===== config.mk =====
export PLATFORM = ihp-sg13g2
export DESIGN_NAME = alm_mult_arbiter
export DESIGN_NICKNAME = d
export VERILOG_FILES = /design/src/rtl/alm_arb_pkg.sv /design/src/rtl/dr_alm_8bit_signed.sv /design/src/rtl/rr_arbiter.sv /design/src/rtl/alm_mult_arbiter.sv
export SDC_FILE = /design/constraint.sdc
export NUM_CORES = 1
export LEC_CHECK = 0
export BUFFER_PORTS_ARGS = -buffer_cell sg13g2_buf_2
export CAP_MARGIN = 25
export CORE_ASPECT_RATIO = 0.9
export CORE_UTILIZATION = 50
export DETAILED_ROUTE_END_ITERATION = 8
export HOLD_SLACK_MARGIN = 0.02
export MAX_ROUTING_LAYER = Metal4
export PLACE_DENSITY = 0.73
export SLEW_MARGIN = 20
export SYNTH_ARGS = -nofsm -noshare
export SYNTH_HDL_FRONTEND = slang
export SYNTH_SLANG_ARGS = --single-unit
export TNS_END_PERCENT = 100

===== constraint.sdc =====
create_clock -name i_clk -period 8.95 [get_ports i_clk]
set_input_delay 0.895 -clock i_clk [delete_from_list [all_inputs] [get_ports i_clk]]
set_output_delay 0.895 -clock i_clk [all_outputs]
set_load 0.05 [all_outputs]

===== src/rtl/alm_arb_pkg.sv =====
// Shared types and the round-robin pick function used by the multiplier arbiter.
package alm_arb_pkg;

    localparam int MAX_REQ = 8;
    localparam int PTR_W   = $clog2(MAX_REQ);

    typedef struct packed {
        logic signed [7:0] a;
        logic signed [7:0] b;
    } alm_op_t;

    typedef struct packed {
        logic [PTR_W-1:0]   id;
        logic signed [15:0] z;
    } alm_rsp_t;

    // Unused requester slots are tied low by the caller, so wrapping modulo
    // MAX_REQ finds the same first requester as wrapping modulo the real count.
    function automatic logic [MAX_REQ-1:0] rr_pick(input logic [MAX_REQ-1:0] valid,
                                                   input logic [PTR_W-1:0]   ptr);
        logic [MAX_REQ-1:0] grant;
        logic [PTR_W-1:0]   idx;
        logic               found;
        grant = '0;
        found = 1'b0;
        for (int i = 0; i < MAX_REQ; i++) begin
            idx = ptr + PTR_W'(i);
            if (!found && valid[idx]) begin
                grant[idx] = 1'b1;
                found      = 1'b1;
            end
        end
        return grant;
    endfunction

endpackage


===== src/rtl/dr_alm_8bit_signed.sv =====
// Signed 8x8 approximate logarithmic (Mitchell) multiplier; each operand keeps
// TRUNC_WIDTH significant bits (leading one included) before the log-domain add.
module dr_alm_8bit_signed #(
    parameter int TRUNC_WIDTH = 6
) (
    input  logic signed [7:0]  i_a,
    input  logic signed [7:0]  i_b,
    output logic signed [15:0] o_z
);

    localparam logic [6:0] FRAC_MASK = 7'(7'h7F << (8 - TRUNC_WIDTH));

    // Returns {characteristic, truncated 7-bit mantissa fraction}.
    function automatic logic [9:0] to_log(input logic [7:0] m);
        logic [2:0] k;
        logic [6:0] f;
        k = '0;
        for (int i = 0; i < 8; i++) begin
            if (m[i]) k = 3'(i);
        end
        f = 7'(m << (3'd7 - k));
        return {k, f & FRAC_MASK};
    endfunction

    logic [7:0]  mag_a, mag_b;
    logic [9:0]  log_a, log_b;
    logic [7:0]  frac_sum;
    logic [3:0]  char_sum, shift;
    logic [8:0]  mant;
    logic [23:0] wide;
    logic [15:0] mag;

    always_comb begin
        mag_a    = i_a[7] ? 8'(-i_a) : 8'(i_a);
        mag_b    = i_b[7] ? 8'(-i_b) : 8'(i_b);
        log_a    = to_log(mag_a);
        log_b    = to_log(mag_b);
        frac_sum = {1'b0, log_a[6:0]} + {1'b0, log_b[6:0]};
        char_sum = {1'b0, log_a[9:7]} + {1'b0, log_b[9:7]};
        // A fraction sum of one or more carries into the characteristic.
        if (frac_sum[7]) begin
            mant  = {1'b0, frac_sum};
            shift = char_sum + 4'd1;
        end else begin
            mant  = {2'b01, frac_sum[6:0]};
            shift = char_sum;
        end
        wide = 24'(mant) << shift;
        mag  = 16'(wide >> 7);
        if (mag_a == 8'd0 || mag_b == 8'd0) begin
            o_z = '0;
        end else if (i_a[7] ^ i_b[7]) begin
            o_z = -$signed(mag);
        end else begin
            o_z = $signed(mag);
        end
    end

endmodule


===== src/rtl/rr_arbiter.sv =====
// Round-robin arbiter: one-hot grant searched upward from a rotating pointer.
module rr_arbiter
    import alm_arb_pkg::*;
#(
    parameter int N = 4
) (
    input  logic         i_clk,
    input  logic         i_rst_n,
    input  logic [N-1:0] i_valid,
    input  logic         i_en,
    output logic [N-1:0] o_grant
);

    logic [PTR_W-1:0]   rr_ptr_q, rr_ptr_d;
    logic [MAX_REQ-1:0] valid_ext;
    logic [MAX_REQ-1:0] pick;
    logic               unused_pick;

    // NOTE: every variable written here gets a default before any branch, so no latch is inferred.
    always_comb begin
        valid_ext          = '0;
        valid_ext[N-1:0]   = i_valid;
        pick               = rr_pick(valid_ext, rr_ptr_q);
        o_grant            = i_en ? pick[N-1:0] : '0;
        rr_ptr_d           = rr_ptr_q;
        for (int i = 0; i < N; i++) begin
            if (o_grant[i]) begin
                rr_ptr_d = (i == N - 1) ? '0 : PTR_W'(i + 1);
            end
        end
    end

    assign unused_pick = ^pick;

    // NOTE: sequential state uses non-blocking assignments so all flops update from pre-edge values.
    always_ff @(posedge i_clk or negedge i_rst_n) begin
        if (!i_rst_n) begin
            rr_ptr_q <= '0;
        end else begin
            rr_ptr_q <= rr_ptr_d;
        end
    end

endmodule


===== src/rtl/alm_mult_arbiter.sv =====
// Shares one approximate multiplier among NUM_REQ requesters through a
// round-robin grant and a two-stage (operand, result) pipeline.
module alm_mult_arbiter
    import alm_arb_pkg::*;
#(
    parameter int NUM_REQ     = 4,
    parameter int TRUNC_WIDTH = 6,
    parameter int ID_W        = $clog2(NUM_REQ)
) (
    input  logic                    i_clk,
    input  logic                    i_rst_n,
    input  logic [NUM_REQ-1:0]      i_req_valid,
    input  logic [NUM_REQ-1:0][7:0] i_req_a,
    input  logic [NUM_REQ-1:0][7:0] i_req_b,
    output logic [NUM_REQ-1:0]      o_req_ready,
    output logic                    o_rsp_valid,
    output logic [ID_W-1:0]         o_rsp_id,
    output logic signed [15:0]      o_rsp_z,
    input  logic                    i_rsp_ready,
    output logic [31:0]             o_op_count,
    output logic                    o_busy
);

    alm_op_t            s1_q, s1_d;
    logic [ID_W-1:0]    id1_q, id1_d;
    logic               v1_q, v1_d;
    logic signed [15:0] z2_q;
    logic [ID_W-1:0]    id2_q;
    logic               v2_q;
    logic [31:0]        count_q, count_d;
    logic               adv, grant_en;
    logic [NUM_REQ-1:0] grant;
    logic signed [15:0] mult_z;

    assign adv      = !v2_q || i_rsp_ready;
    // Gating with reset keeps every grant low for the whole reset window.
    assign grant_en = adv && i_rst_n;

    rr_arbiter #(.N(NUM_REQ)) u_arb (
        .i_clk   (i_clk),
        .i_rst_n (i_rst_n),
        .i_valid (i_req_valid),
        .i_en    (grant_en),
        .o_grant (grant)
    );

    dr_alm_8bit_signed #(.TRUNC_WIDTH(TRUNC_WIDTH)) u_mult (
        .i_a (s1_q.a),
        .i_b (s1_q.b),
        .o_z (mult_z)
    );

    always_comb begin
        s1_d  = '0;
        id1_d = '0;
        v1_d  = 1'b0;
        for (int i = 0; i < NUM_REQ; i++) begin
            if (grant[i]) begin
                s1_d.a = i_req_a[i];
                s1_d.b = i_req_b[i];
                id1_d  = ID_W'(i);
                v1_d   = 1'b1;
            end
        end
        count_d = count_q;
        if (v2_q && i_rsp_ready && count_q != '1) begin
            count_d = count_q + 32'd1;
        end
    end

    // NOTE: data registers are reset too, so o_rsp_z/o_rsp_id read zero straight out of reset.
    always_ff @(posedge i_clk or negedge i_rst_n) begin
        if (!i_rst_n) begin
            s1_q    <= '0;
            id1_q   <= '0;
            v1_q    <= 1'b0;
            z2_q    <= '0;
            id2_q   <= '0;
            v2_q    <= 1'b0;
            count_q <= '0;
        end else begin
            if (adv) begin
                s1_q  <= s1_d;
                id1_q <= id1_d;
                v1_q  <= v1_d;
                z2_q  <= mult_z;
                id2_q <= id1_q;
                v2_q  <= v1_q;
            end
            count_q <= count_d;
        end
    end

    assign o_req_ready = grant;
    assign o_rsp_valid = v2_q;
    assign o_rsp_id    = id2_q;
    assign o_rsp_z     = z2_q;
    assign o_op_count  = count_q;
    assign o_busy      = v1_q | v2_q;

endmodule

===== ihp-sg13g2_excerpts/config.mk =====
# From ihp-sg13g2/config.mk (excerpt)
# A value set with ?= is a default, which the design's own settings replace.
export DONT_USE_CELLS += \
sg13g2_lgcp_1 \
sg13g2_sighold \
sg13g2_slgcp_1 \
sg13g2_dfrbp_2
export IO_PLACER_V ?= Metal2
export IO_PLACER_H ?= Metal3
export MIN_ROUTING_LAYER    ?= Metal2
export MAX_ROUTING_LAYER    ?= Metal5

===== ihp-sg13g2_excerpts/tech.lef =====
# From ihp-sg13g2/lef/sg13g2_tech.lef (excerpt)
LAYER Metal2
  TYPE ROUTING ;
  DIRECTION VERTICAL ;
  PITCH 0.48 ;
  WIDTH 0.20 ;
END Metal2
LAYER Metal3
  TYPE ROUTING ;
  DIRECTION HORIZONTAL ;
  PITCH 0.42 ;
  WIDTH 0.20 ;
END Metal3
LAYER Metal4
  TYPE ROUTING ;
  DIRECTION VERTICAL ;
  PITCH 0.48 ;
  WIDTH 0.20 ;
END Metal4
LAYER Metal5
  TYPE ROUTING ;
  DIRECTION HORIZONTAL ;
  PITCH 0.42 ;
  WIDTH 0.20 ;
END Metal5
# From ihp-sg13g2/lef/sg13g2_stdcell.lef (excerpt)
SITE CoreSite
  CLASS CORE ;
  SIZE 0.48 BY 3.78 ;
END CoreSite

===== ihp-sg13g2_excerpts/setRC.tcl =====
# From ihp-sg13g2/setRC.tcl (excerpt)
# kohm/um and pF/um, for estimates until the routed wires are extracted.
set_layer_rc -layer Metal2 -resistance 2.53519E-03 -capacitance 1.69121E-04
set_layer_rc -layer Metal3 -resistance 1.54329E-03 -capacitance 1.82832E-04
set_layer_rc -layer Metal4 -resistance 6.31424E-04 -capacitance 1.66454E-04
set_layer_rc -layer Metal5 -resistance 6.84051E-04 -capacitance 8.57431E-05
set_wire_rc -signal -resistance 2.07259E-03 -capacitance 1.73072E-04
set_wire_rc -clock -resistance 2.48603E-03 -capacitance 1.44812E-04

===== ihp-sg13g2_excerpts/cells.lib =====
/* Parts of the Liberty data used for synthesis and timing (excerpt, values as in the source).
   Cells: for some kinds of gate, the type with the most total area after synthesis of the first
   run. Some cells of the worst setup path after layout of the first run are included. Delay tables
   are given for some arcs of that path, cut to the rows and columns near its slews and loads. Of an
   arc's conditions, only those that set its delay on the path are kept. Other cells, attributes and
   tables are omitted. */
/* ihp-sg13g2/lib/sg13g2_stdcell_typ_1p20V_25C.lib */
library (sg13g2_stdcell_typ_1p20V_25C) {
  delay_model : table_lookup;
  capacitive_load_unit (1,pf);
  leakage_power_unit : "1pW";
  time_unit : "1ns";
  voltage_unit : "1V";
  input_threshold_pct_fall : 50;
  input_threshold_pct_rise : 50;
  nom_temperature : 25;
  nom_voltage : 1.2;
  output_threshold_pct_fall : 50;
  output_threshold_pct_rise : 50;
  slew_lower_threshold_pct_fall : 20;
  slew_lower_threshold_pct_rise : 20;
  slew_upper_threshold_pct_fall : 80;
  slew_upper_threshold_pct_rise : 80;
  operating_conditions (sg13g2_stdcell_typ_1p20V_25C) {
    process : 1;
    temperature : 25;
    voltage : 1.2;
  }
  lu_table_template (TIMING_DELAY_7x7ds1) {
    variable_1 : input_net_transition;
    variable_2 : total_output_net_capacitance;
  }
  cell (sg13g2_a221oi_1) {
    area : 14.5152;
    pin (Y) {
      direction : "output";
      function : "!((A1*A2)+(B1*B2)+C1)";
      timing () {
        related_pin : "A1";
        timing_sense : negative_unate;
        timing_type : combinational;
        when : "(A2 * !B1 * !B2 * !C1)";
        cell_fall (TIMING_DELAY_7x7ds1) {
          index_1 ("0.174, 0.3294, 0.6408");
          index_2 ("0.001, 0.0234");
          values ( \
            "0.111719, 0.232021", \
            "0.147314, 0.294523", \
            "0.197578, 0.389442" \
          );
        }
      }
    }
    pin (A1) {
      direction : "input";
      capacitance : 0.00296655;
    }
    pin (A2) {
      direction : "input";
      capacitance : 0.00300247;
    }
    pin (B1) {
      direction : "input";
      capacitance : 0.00292453;
    }
    pin (B2) {
      direction : "input";
      capacitance : 0.00302059;
    }
    pin (C1) {
      direction : "input";
      capacitance : 0.0028559;
    }
  }
  cell (sg13g2_a22oi_1) {
    area : 10.8486;
    cell_leakage_power : 138.865;
    pin (Y) {
      direction : "output";
      function : "!((A1*A2)+(B1*B2))";
    }
    pin (A1) {
      direction : "input";
      capacitance : 0.00310361;
    }
    pin (A2) {
      direction : "input";
      capacitance : 0.00309569;
    }
    pin (B1) {
      direction : "input";
      capacitance : 0.00303787;
    }
    pin (B2) {
      direction : "input";
      capacitance : 0.00301539;
    }
  }
  cell (sg13g2_buf_1) {
    area : 7.2576;
    pin (X) {
      direction : "output";
      function : "A";
      timing () {
        related_pin : "A";
        timing_sense : positive_unate;
        timing_type : combinational;
        cell_fall (TIMING_DELAY_7x7ds1) {
          index_1 ("0.0186, 0.0966, 0.174");
          index_2 ("0.0234, 0.039, 0.0648");
          values ( \
            "0.107891, 0.142774, 0.200168", \
            "0.142136, 0.177085, 0.234525", \
            "0.163464, 0.198522, 0.256115" \
          );
        }
      }
    }
    pin (A) {
      direction : "input";
      capacitance : 0.00226339;
    }
  }
  cell (sg13g2_dfrbpq_1) {
    area : 48.9888;
    cell_leakage_power : 510.516;
    pin (Q) {
      direction : "output";
      function : "IQ";
      timing () {
        related_pin : "CLK";
        timing_sense : non_unate;
        timing_type : rising_edge;
        cell_fall (TIMING_DELAY_7x7ds1) {
          index_1 ("0.0186, 0.0966");
          index_2 ("0.001, 0.0234");
          values ( \
            "0.154285, 0.209118", \
            "0.191894, 0.246853" \
          );
        }
      }
    }
    pin (CLK) {
      direction : "input";
      capacitance : 0.00276968;
    }
    pin (D) {
      direction : "input";
      capacitance : 0.00141962;
    }
    pin (RESET_B) {
      direction : "input";
      capacitance : 0.00508666;
    }
    ff (IQ,IQN) {
      clear : "RESET_B'";
      clocked_on : "CLK";
      next_state : "D";
    }
  }
  cell (sg13g2_mux2_1) {
    area : 18.144;
    pin (X) {
      direction : "output";
      function : "(!S*A0)+(S*A1)";
      timing () {
        related_pin : "S";
        timing_sense : negative_unate;
        timing_type : combinational;
        when : "(A0 * !A1)";
        cell_fall (TIMING_DELAY_7x7ds1) {
          index_1 ("0.0966, 0.174");
          index_2 ("0.001, 0.0234");
          values ( \
            "0.171992, 0.237997", \
            "0.193266, 0.259153" \
          );
        }
      }
    }
    pin (A0) {
      direction : "input";
      capacitance : 0.00278055;
    }
    pin (A1) {
      direction : "input";
      capacitance : 0.00288461;
    }
    pin (S) {
      direction : "input";
      capacitance : 0.00505031;
    }
  }
  cell (sg13g2_nand3_1) {
    area : 9.072;
    cell_leakage_power : 87.1848;
    pin (Y) {
      direction : "output";
      function : "!(A*B*C)";
    }
    pin (A) {
      direction : "input";
      capacitance : 0.00287977;
    }
    pin (B) {
      direction : "input";
      capacitance : 0.00300949;
    }
    pin (C) {
      direction : "input";
      capacitance : 0.00297917;
    }
  }
  cell (sg13g2_nand4_1) {
    area : 10.8864;
    pin (Y) {
      direction : "output";
      function : "!(A*B*C*D)";
      timing () {
        related_pin : "C";
        timing_sense : negative_unate;
        timing_type : combinational;
        cell_fall (TIMING_DELAY_7x7ds1) {
          index_1 ("0.0186, 0.0966, 0.174, 0.3294, 0.6408");
          index_2 ("0.001, 0.0234, 0.039");
          values ( \
            "0.0791897, 0.257114, 0.379621", \
            "0.10484, 0.287102, 0.410026", \
            "0.122763, 0.31317, 0.436788", \
            "0.149237, 0.359991, 0.487556", \
            "0.184844, 0.43981, 0.57861" \
          );
        }
      }
    }
    pin (A) {
      direction : "input";
      capacitance : 0.00287103;
    }
    pin (B) {
      direction : "input";
      capacitance : 0.00301034;
    }
    pin (C) {
      direction : "input";
      capacitance : 0.00302907;
    }
    pin (D) {
      direction : "input";
      capacitance : 0.00299934;
    }
  }
  cell (sg13g2_nor3_2) {
    area : 16.3296;
    pin (Y) {
      direction : "output";
      function : "!(A+B+C)";
      timing () {
        related_pin : "B";
        timing_sense : negative_unate;
        timing_type : combinational;
        cell_fall (TIMING_DELAY_7x7ds1) {
          index_1 ("0.0966, 0.174, 0.3294");
          index_2 ("0.001, 0.0468, 0.078");
          values ( \
            "0.0530125, 0.125909, 0.163097", \
            "0.0680966, 0.161696, 0.204908", \
            "0.0881933, 0.215769, 0.270692" \
          );
        }
      }
    }
    pin (A) {
      direction : "input";
      capacitance : 0.00575969;
    }
    pin (B) {
      direction : "input";
      capacitance : 0.0057518;
    }
    pin (C) {
      direction : "input";
      capacitance : 0.00557185;
    }
  }
  cell (sg13g2_o21ai_1) {
    area : 9.072;
    cell_leakage_power : 126.64;
    pin (Y) {
      direction : "output";
      function : "!((A1+A2)*B1)";
      timing () {
        related_pin : "A1";
        timing_sense : negative_unate;
        timing_type : combinational;
        cell_rise (TIMING_DELAY_7x7ds1) {
          index_1 ("0.0966, 0.174, 0.3294, 0.6408");
          index_2 ("0.001, 0.0234, 0.039");
          values ( \
            "0.0953483, 0.256032, 0.363672", \
            "0.113884, 0.283765, 0.391799", \
            "0.14018, 0.334521, 0.447091", \
            "0.177062, 0.419033, 0.545726" \
          );
        }
      }
    }
    pin (A1) {
      direction : "input";
      capacitance : 0.00337155;
    }
    pin (A2) {
      direction : "input";
      capacitance : 0.0033406;
    }
    pin (B1) {
      direction : "input";
      capacitance : 0.00320963;
    }
  }
  cell (sg13g2_xnor2_1) {
    area : 14.5152;
    cell_leakage_power : 194.767;
    pin (Y) {
      direction : "output";
      function : "!(A^B)";
    }
    pin (A) {
      direction : "input";
      capacitance : 0.00562179;
    }
    pin (B) {
      direction : "input";
      capacitance : 0.00508831;
    }
  }
}

Use of the excerpt's cells after synthesis of the first run
{ "synth_cells_by_type": {"columns": ["lib_cell", "n", "total_area_um2"], "rows": [
  ["dfrbpq_1", 72, 3527.2],
  ["o21ai_1", 95, 861.8],
  ["a22oi_1", 59, 640.1],
  ["xnor2_1", 44, 638.7],
  ["nand3_1", 57, 517.1],
  ["buf_1", 49, 355.6],
  ["nand4_1", 24, 261.3],
  ["mux2_1", 13, 235.9],
  ["a221oi_1", 14, 203.2],
  ["nor3_2", 3, 49.0],
  ["other types (26)", 420, 4296.5],
  ["total", 850, 11586.3]
]} }

Worst setup path after layout of the first run, arc by arc
Extracted parasitics: loads include the wires, and delays are computed at the effective capacitance, not at the whole load.
{ "layout_path_start": {"kind": "register to register", "launch_clk_at_ns": 0.2942} }
{ "layout_arcs": {"columns": ["lib_cell", "pins", "edge_in_out", "wire_delay_in_ns", "input_transition_ns", "load_cap_pF", "arc_delay_ns", "out_arrival_ns"], "rows": [
  ["dfrbpq_1", "CLK->Q", "rise->fall", 0.0000, 0.0278, 0.0063, 0.1716, 0.4658],
  ["buf_1", "A->X", "fall->fall", 0.0000, 0.0286, 0.0422, 0.1539, 0.6197],
  ["o21ai_1", "A1->Y", "fall->rise", 0.0005, 0.1352, 0.0132, 0.1948, 0.8150],
  ["mux2_1", "S->X", "rise->fall", 0.0001, 0.1656, 0.0058, 0.2050, 1.0201],
  ["a22oi_1", "B1->Y", "fall->rise", 0.0001, 0.0422, 0.0505, 0.3560, 1.3761],
  ["nand4_1", "C->Y", "rise->fall", 0.0012, 0.4427, 0.0040, 0.1928, 1.5701],
  ["o21ai_1", "A2->Y", "fall->rise", 0.0000, 0.1221, 0.0249, 0.2737, 1.8438],
  ["a22oi_1", "A1->Y", "rise->fall", 0.0002, 0.2897, 0.0222, 0.2553, 2.0993],
  ["nor3_2", "A->Y", "fall->rise", 0.0002, 0.1976, 0.0382, 0.2883, 2.3877],
  ["nor3_2", "B->Y", "rise->fall", 0.0013, 0.2715, 0.0178, 0.1229, 2.5118],
  ["buf_1", "A->X", "fall->fall", 0.0001, 0.0888, 0.0276, 0.1479, 2.6598],
  ["buf_1", "A->X", "fall->fall", 0.0003, 0.0916, 0.0312, 0.1574, 2.8175],
  ["nor2_2", "B->Y", "fall->rise", 0.0002, 0.1026, 0.0402, 0.1856, 3.0034],
  ["a221oi_1", "A1->Y", "rise->fall", 0.0004, 0.1960, 0.0083, 0.1573, 3.1610],
  ["nor4_2", "D->Y", "fall->rise", 0.0001, 0.1320, 0.0434, 0.3562, 3.5174],
  ["a221oi_1", "A2->Y", "rise->fall", 0.0016, 0.4103, 0.0198, 0.2818, 3.8008],
  ["nor3_1", "B->Y", "fall->rise", 0.0006, 0.2015, 0.0050, 0.1550, 3.9563],
  ["nand4_1", "C->Y", "rise->fall", 0.0000, 0.1178, 0.0184, 0.2533, 4.2096],
  ["o21ai_1", "A1->Y", "fall->rise", 0.0002, 0.2864, 0.0031, 0.1505, 4.3604],
  ["nor2b_1", "B_N->Y", "rise->rise", 0.0000, 0.0959, 0.0018, 0.1100, 4.4704]
]} }
{ "layout_capture": {"t_arrival_ns": 4.4705, "t_required_ns": 9.1277, "path_slack_ns": 4.6572} }

==> results.json, run 1 <==
{
  "grtUsageTotal_pct": 13.37,
  "clk_path_buf_depth": 2,
  "antenna_cells": 0,
  "path_max_fanout": 8,
  "dp.cells": 962,
  "rows": 37,
  "synth_area_leader_cell": "dfrbpq_1",
  "hpwl_um": 20150,
  "wl_um": 25260,
  "finClkSkew_ns": 0.01318,
  "post_cts.repair.setup_buffers": 0,
  "drive_gt1_share_pct": 15.81,
  "fin_nets": 1052,
  "ys_seq_area_share_pct": 30.44,
  "drt_iter0_drc": 458,
  "ys.flop_type": "dfrbpq_1",
  "insertion_delay_ns": 0.30,
  "grt_pass1_vias": 6662,
  "path_buf_inv": 3,
  "synth_seq_cells": 72,
  "cts_tree": "built",
  "yosysTopAreaCellShare_pct": 30.44,
  "core_area_um2": 22360,
  "synthMuxAreaShare_pct": 4.338,
  "path_depth": 19,
  "grt_max_degree": 17,
  "hold_buffers": 0,
  "fin_crit_sh_pct": 47.96,
  "critPathRequiredTime_ns": 9.13,
  "critPathKind": "reg2reg",
  "slew_headroom_pct": 75.86,
  "netlist_instances": 850,
  "status": "finished, violations left",
  "cpLargestDelayFamily": "compound AO/OA/AOI/OAI gates",
  "synth.area.top_cells": "dfrbpq_1 (30%), o21ai_1 (7.4%), a22oi_1 (5.5%)",
  "syn2layout_area_growth_pct": 14.12,
  "htreeDepth": 4,
  "routabilityCongestion": 0.7794,
  "wl_per_cell_um": 25.59,
  "startpoint_type": "register",
  "crit_end": "o_rsp_z[13]",
  "rsz0062_at_grt": "no",
  "violations": "max-fanout violations",
  "setup_viol": 0,
  "synth_warnings": 1,
  "hold_viol": 0,
  "fmax_mhz": 232.9,
  "synth_comb_area_leader": "simple AND/OR/NAND/NOR gates",
  "fp.dieW_um": 195.5,
  "ys_types": 36,
  "synth_compound_area_share_pct": 19.84,
  "synth_nets": 921,
  "worst_slew_pin_slew_ns": 0.6054,
  "ios": 127,
  "cts_resized": 0,
  "cts_root_buf": "buf_8",
  "holdPathStages": 2,
  "path_clk_slew_ns": 0.03,
  "place.port_buffers": 126,
  "reg2reg_slack_ns": 4.66,
  "start_util_pct": 51.84,
  "startpoint": "s1_q[1]",
  "drv_fanout": 1,
  "clock-sinks": 72,
  "period_minus_slack_ns": 4.293,
  "synth.most_common_cell": "o21ai_1",
  "antenna_left": 0,
  "cts_buffers": 17,
  "dieHeight_um": 179.4,
  "fin_setup_tns_ns": 0,
  "hold_path.class": "reg2reg",
  "r2r-start": "s1_q[1]",
  "num-fill-cells": 1251,
  "drt-pass1-iter-count": 5,
  "ys_top_cells_by_count": "o21ai_1 (95), dfrbpq_1 (72), nand2_1 (61)",
  "die_area_um2": 35070,
  "drc_errors": 0,
  "end_kind": "register",
  "avgSynthCellArea_um2": 13.63,
  "cpMaxStageDelayCell": "a22oi_1",
  "rr_worst_depth": 19,
  "antenna_found_initial": 0,
  "instances_no_fill": 987,
  "drv_slew": 0,
  "path_cells": "buf_1 > o21ai_1 > mux2_1 > a22oi_1 > nand4_1 > o21ai_1 > a22oi_1 > nor3_2 > nor3_2 > buf_1 > buf_1 > nor2_2 > a221oi_1 > nor4_2 > a221oi_1 > nor3_1 > nand4_1 > o21ai_1 > nor2b_1",
  "synthXorXnorAreaFrac_pct": 9.020,
  "vias_per_cell": 6.599,
  "yosys.area_share.simple_pct": 28.19,
  "gr-total-overflow": 0,
  "taps": 0,
  "max_stage_delay_ns": 0.36,
  "reg2reg_to": "o_rsp_z[13]",
  "vias": 6513,
  "grt_pass1_wl_um": 40140,
  "synth_area_um2": 11590,
  "cp_data_arrival_time_ns": 4.47,
  "cap_viol_max_count": 0
}
[worst register-to-register path: stages, from the launching register on]
cell and delay, ns:
dfrbpq_1 0.17, buf_1 0.15, o21ai_1 0.20, mux2_1 0.21, a22oi_1 0.36, nand4_1 0.19
o21ai_1 0.27, a22oi_1 0.26, nor3_2 0.29, nor3_2 0.12, buf_1 0.15, buf_1 0.16
nor2_2 0.19, a221oi_1 0.16, nor4_2 0.36, a221oi_1 0.28, nor3_1 0.16, nand4_1 0.25
o21ai_1 0.15, nor2b_1 0.11
[layout by cell type, fill, tap and decap left out, drive strengths merged, types with 9 or more instances in the layout]
cell,count
inv,35
or2,13
nor4,13
xor2,28
nand2,64
nand3,57
buf,212
o21ai,95
nor2b,14
nor2,62
and4,9
mux2,13
a21oi,39
a22oi,59
and2,22
a21o,18
a221oi,14
nor3,21
dfrbpq,72
nand4,24
xnor2,44
nand2b,21
or3,13
[through the flow]
step | utilization, % | cell area [um2] | hold WS [ns] | setup slack (ns)
3_5_place_dp | 55.61 | 12430 | 0.2761 | 4.759
5_1_grt | 59.16 | 13230 | 0.2978 | 4.297
2_1_floorplan | - | 11590 | 0.2685 | 5.803
4_1_cts | 59.16 | 13230 | 0.2841 | 4.756
3_3_place_gp | 55.61 | 12430 | 0.2710 | 4.815
6_report | 59.16 | 13230 | 0.2804 | 4.657
[area by class of cell]
class	instances	area, um2	area share [%]
multi-input cells	668	7114	53.79
clock buffers	17	749.3	5.666
inverters	27	147.0	1.111
repair buffers	195	1644	12.43
clock inverters	8	43.55	0.3293
flip-flops and latches	72	3527	26.67
[registers in the layout (all words and copies together) (netlist names)]
name and flops:
o_op_count 32, o_rsp_z 16, s1_q 16, id1_q 2
o_rsp_id 2, u_arb.rr_ptr_q 2, o_rsp_valid 1, v1_q 1
[worst min-delay path by stage]
stage               start          end  slack [ns]
4_1_cts        o_rsp_z[5]   o_rsp_z[5]        0.28
6_report       o_rsp_z[6]   o_rsp_z[6]        0.28
5_1_grt        o_rsp_z[7]   o_rsp_z[7]        0.30
3_5_place_dp   o_rsp_z[5]   o_rsp_z[5]        0.28
2_1_floorplan        v1_q  o_rsp_valid        0.27
3_3_place_gp   o_rsp_z[6]   o_rsp_z[6]        0.27
[cell families after synthesis]
| group | Yosys count |
|---|---|
| simple gates | 351 |
| compound gates | 225 |
| buf+inv | 110 |
| xor+xnor | 72 |
| flops | 72 |
| mux | 20 |
[routing by layer]
layer   up-vias  GRT usage, %  routed length (um)
Metal5        -             -                   0
Metal4        0        0.2743                 875
Metal3      171         16.51               12190
Metal2     2990         22.24               12200
Metal1     3352             -                   -
Power of run 1 is left out: the tool's default activity adds up to more than one toggle a clock period on the data nets, which glitch-free logic cannot reach.
==> run 2: changes to the inputs <==
Settings changed: PLACE_DENSITY 0.73 to 0.76.
Clock period 8.95 ns to 3.9 ns, I/O delays scaled along.
==> run 2 against run 1 <==
Via count is 2.7% higher; count of clock-buffer cells in the layout stayed put; die area stayed put; highest routed layer unchanged; wire length increased by 1.3%; non-clock buffer count grew 25; the flow still finishes with violations (max-fanout violations); global-route usage is essentially flat.
==> results.json, run 2 (synthesis gave the netlist of run 1 again) <==
{
  "status": "finished, violations left",
  "violations": "max-fanout violations",
  "cpMaxStageDelayCell": "xnor2_1",
  "start_util_pct": 51.84,
  "grt_pass1_wl_um": 40350,
  "slew_headroom_pct": 81.16,
  "grtUsageTotal_pct": 13.33,
  "fin_nets": 1077,
  "hold_path.class": "reg2reg",
  "core_area_um2": 22360,
  "r2r-start": "s1_q[1]",
  "vias": 6692,
  "antenna_cells": 0,
  "path_max_fanout": 8,
  "hpwl_um": 20570,
  "hold_start": "o_rsp_z[5]",
  "grt_pass1_vias": 6559,
  "insertion_delay_ns": 0.30,
  "gr-total-overflow": 0,
  "path_common_cell": "o21ai_1",
  "largest_register_ffs": 32,
  "startpoint_type": "register",
  "htreeDepth": 4,
  "period_minus_slack_ns": 3.573,
  "cts_root_buf": "buf_8",
  "fp.dieW_um": 195.5,
  "metal3_length_um": 12010,
  "antenna_left": 0,
  "fmax_mhz": 279.9,
  "cts_tree": "built",
  "rsz0062_at_grt": "no",
  "path_cells": "buf_1 > o21ai_1 > mux2_1 > a22oi_1 > nand4_1 > o21ai_1 > a22oi_1 > nor2_1 > xnor2_1 > a221oi_1 > or3_1 > a221oi_1 > a21o_1 > and4_1 > nand4_1 > buf_4 > o21ai_1 > nor2b_1",
  "die_area_um2": 35070,
  "cp_data_arrival_time_ns": 3.75,
  "wl_um": 25590,
  "drv_fanout": 1,
  "final_common_cell": "buf_2",
  "reg2reg_slack_ns": 0.33,
  "routabilityCongestion": 0.7761,
  "drt-metal2-wl_um": 12690,
  "max_stage_delay_ns": 0.33,
  "antenna_found_initial": 0,
  "drc_errors": 0,
  "setup_viol": 0,
  "taps": 0,
  "worst_slew_pin_slew_ns": 0.4725,
  "cap_viol_max_count": 0,
  "final_cell_mix": "buf_2 (131), o21ai_1 (95), buf_1 (88), dfrbpq_1 (72), nand2_1 (61)",
  "rr_worst_depth": 18,
  "fin_setup_tns_ns": 0,
  "holdPathStages": 2,
  "routed.top_layer": "Metal4",
  "drv_slew": 0,
  "finClkSkew_ns": 0.01137,
  "critPathKind": "reg2reg",
  "hold_viol": 0,
  "syn2layout_area_growth_pct": 15.83,
  "end_kind": "register",
  "num-fill-cells": 1233,
  "cts_resized": 0,
  "fin_crit_sh_pct": 91.60,
  "rows": 37,
  "path_clk_slew_ns": 0.03,
  "critPathRequiredTime_ns": 4.07,
  "post_cts.repair.setup_buffers": 0,
  "drt_iter0_drc": 571,
  "drt-pass1-iter-count": 5,
  "clock-sinks": 72,
  "place.port_buffers": 126,
  "drive_gt1_share_pct": 16.01,
  "wl_per_cell_um": 25.29,
  "dieHeight_um": 179.4,
  "reg2reg_to": "o_rsp_z[13]",
  "metal4_length_um": 892,
  "ios": 127,
  "vias_per_cell": 6.613,
  "hold_buffers": 0,
  "grt_max_degree": 17,
  "cts_buffers": 17,
  "hold_end": "o_rsp_z[5]",
  "clk_path_buf_depth": 2
}
run 2: cell count changes in the layout (fill, tap and decap cells not counted):
cell,previous run,this run
buf_2,126,131
buf_4,0,1
buf_1,69,88
run 2: worst max-delay path, delay by kind of cell, from the launching register on:
family,cells,cell delay [ns]
buf+inv,2,0.29
flops,1,0.17
xor+xnor,1,0.33
compound gates,8,1.58
simple gates,6,0.89
mux,1,0.19
run 2: how the worst max path moves through the flow:
stage	from	endpoint	slack [ns]	depth (start not counted)
2_1_floorplan	s1_q[1]	o_rsp_z[12]	0.75	23
3_3_place_gp	s1_q[2]	o_rsp_z[13]	0.32	18
3_5_place_dp	s1_q[2]	o_rsp_z[13]	0.22	18
4_1_cts	s1_q[2]	o_rsp_z[13]	0.21	18
5_1_grt	s1_q[2]	o_rsp_z[13]	0.02	18
6_report	s1_q[1]	o_rsp_z[13]	0.33	18
run 2: stage by stage:
stage	setup slack, ns	cell area, um2	std cells	hold WS, ns	utilization (%)
global route	0.02449	13420	1012	0.2976	60.04
floorplan	0.7530	11590	850	0.2685	-
CTS	0.2096	13340	1002	0.2836	59.65
global placement	0.3158	12540	977	0.2700	56.11
finish	0.3274	13420	1012	0.2802	60.04
detailed placement	0.2193	12540	977	0.2760	56.11
run 2: cell type report:
type | count | area, um2 | share of cell area, %
clock buffers | 17 | 749.3 | 5.583
clock inverters | 8 | 43.55 | 0.3244
multi-input cells | 668 | 7114 | 53.00
repair buffers | 220 | 1842 | 13.72
inverters | 27 | 147.0 | 1.095
flip-flops and latches | 72 | 3527 | 26.28
run 2: routing by layer:
layer	global-route usage, %	vias to the layer above
Metal1	-	3413
Metal2	23.53	3071
Metal3	15.64	208
Metal4	0.02612	0
Metal5	-	-
Power of run 2 is left out for the same reason.
==> run 3: changes to the inputs <==
Settings changed: GPL_TIMING_DRIVEN set to 0.
==> run 3 against run 2 <==
The flow still finishes with violations (max-fanout violations); fmax fell by 2.5%; core utilization rose by 3.7 points; non-clock buffer count rose by 76; highest routed layer unchanged; final cell count rose by 7.5%; global-route usage rose by 1.6 points; sequential share of layout area fell by 1.5 points; critical path depth rose by 7; count of clock-buffer cells in the layout did not move; design area rose by 6.2%; clock skew fell by 0.00064 ns; register-to-register slack got worse by 0.09 ns; first-iteration DRC count rose by 3.5%.
==> results.json, run 3 (synthesis gave the netlist of run 1 again) <==
{
  "status": "finished, violations left",
  "violations": "max-fanout violations",
  "dieHeight_um": 179.4,
  "antenna_left": 0,
  "place_area_um2": 13170,
  "path_max_fanout": 8,
  "vias": 7180,
  "place.port_buffers": 125,
  "cp_data_arrival_time_ns": 3.84,
  "core_area_um2": 22360,
  "drt_iter0_drc": 591,
  "cpLargestDelayFamily": "simple AND/OR/NAND/NOR gates",
  "cap_viol_max_count": 0,
  "hold_start": "o_rsp_z[5]",
  "worst_slew_pin_slew_ns": 0.4352,
  "drv_slew": 0,
  "drc_errors": 0,
  "final_cell_mix": "buf_2 (153), buf_1 (124), o21ai_1 (95), dfrbpq_1 (72), nand2_1 (60)",
  "max_stage_delay_ns": 0.28,
  "syn2layout_area_growth_pct": 23.00,
  "fin_nets": 1153,
  "rows": 37,
  "grt_pass1_wl_um": 45010,
  "hold_viol": 0,
  "clock-sinks": 72,
  "htreeDepth": 4,
  "fp.dieW_um": 195.5,
  "instances_no_fill": 1088,
  "cts_tree": "built",
  "critPathRequiredTime_ns": 4.08,
  "hold_buffers": 0,
  "vias_per_cell": 6.599,
  "drive_gt1_share_pct": 19.39,
  "cts_buffers": 17,
  "ios": 127,
  "grt_pass1_vias": 7126,
  "hpwl_um": 22380,
  "wl_um": 28680,
  "grtUsageTotal_pct": 14.98,
  "fin_setup_tns_ns": 0,
  "final_area_um2": 14250,
  "clk_path_buf_depth": 2,
  "gr-total-overflow": 0,
  "r2r-start": "s1_q[1]",
  "drt-pass1-iter-count": 5,
  "setup_viol": 0,
  "final_common_cell": "buf_2",
  "die_area_um2": 35070,
  "largest_register_ffs": 32,
  "taps": 0,
  "path_buf_inv": 9,
  "period_minus_slack_ns": 3.663,
  "routabilityCongestion": 0.7751,
  "startpoint": "s1_q[1]",
  "critPathKind": "reg2reg",
  "startpoint_type": "register",
  "drv_fanout": 1,
  "setup_ws_ns": 0.2374,
  "finClkSkew_ns": 0.01072,
  "cts_root_buf": "buf_8",
  "cpMaxStageDelayCell": "mux4_1",
  "dp.cells": 1037,
  "wl_per_cell_um": 26.36,
  "path_clk_slew_ns": 0.03,
  "insertion_delay_ns": 0.30,
  "start_util_pct": 51.84,
  "fin_crit_sh_pct": 93.91,
  "slew_headroom_pct": 82.64,
  "grt_max_degree": 17,
  "antenna_cells": 0,
  "end_kind": "register",
  "hold_path.class": "reg2reg",
  "antenna_found_initial": 0,
  "fmax_mhz": 273.0,
  "dp_slack_ns": -0.4129
}
[run 3: cell types whose count changed in the layout (fill, tap and decap cells not counted), sizes merged]
cell  before  now
buf      237  313
[run 3: timing repair]
item,in CTS,in global routing
setup endpoints to repair,12,13
gates resized for setup,3,18
pin swaps,3,13
setup buffers,7,19
[run 3: per-layer routing]
metal / up-vias / share of wire, % / wire [um] / GRT usage, %
Metal5: - / 0 / 0 / -
Metal4: 0 / 5.1 / 1464 / 0.1045
Metal3: 292 / 46 / 13300 / 17.49
Metal2: 3320 / 49 / 13920 / 26.47
Metal1: 3568 / - / - / -
[run 3: worst register-to-register path: stages (launching register included)]
cell and delay (ns):
dfrbpq_1 0.20, buf_16 0.09, buf_2 0.12, or4_1 0.24, buf_4 0.09, buf_2 0.12, o21ai_1 0.11, a22oi_1 0.08
o21ai_1 0.09, buf_8 0.13, mux4_1 0.28, and2_1 0.12, nor3_2 0.20, nor3_2 0.10, buf_4 0.10, buf_2 0.12
o21ai_1 0.22, a21oi_2 0.15, or3_1 0.19, a22oi_1 0.09, and4_1 0.17, buf_2 0.10, nand4_1 0.13, buf_4 0.12
o21ai_1 0.09, nor2b_1 0.11
[run 3: area by class of cell]
cell class | count | area [um2]
Buffer | 83 | 809.2
Clock buffer | 17 | 749.3
Clock inverter | 8 | 43.55
Fill cell | 1190 | 8101
Inverter | 27 | 147.0
Multi-Input combinational cell | 668 | 7165
Sequential cell | 72 | 3527
Timing Repair Buffer | 213 | 1813
[run 3: final timing paths]
check / to / slack [ns] / cells past startpoint
max in group asynchronous: o_rsp_z[12] / 2.82 / 4
worst min register to register: o_rsp_z[5] / 0.28 / 2
min in group asynchronous: s1_q[3] / 0.44 / 2
worst max register to register: o_rsp_z[13] / 0.24 / 25
worst min-delay path: o_rsp_z[5] / 0.28 / 2
worst max-delay path: o_rsp_z[13] / 0.24 / 25
[run 3: per-stage QoR]
| stage | hold WS (ns) | util (%) |
|---|---|---|
| global route | 0.2981 | 63.76 |
| finish | 0.2773 | 63.76 |
| detailed placement | 0.2749 | 58.92 |
| CTS | 0.2827 | 62.77 |
| floorplan | 0.2685 | - |
| global placement | 0.2698 | 56.91 |
Power of run 3 is left out for the same reason.
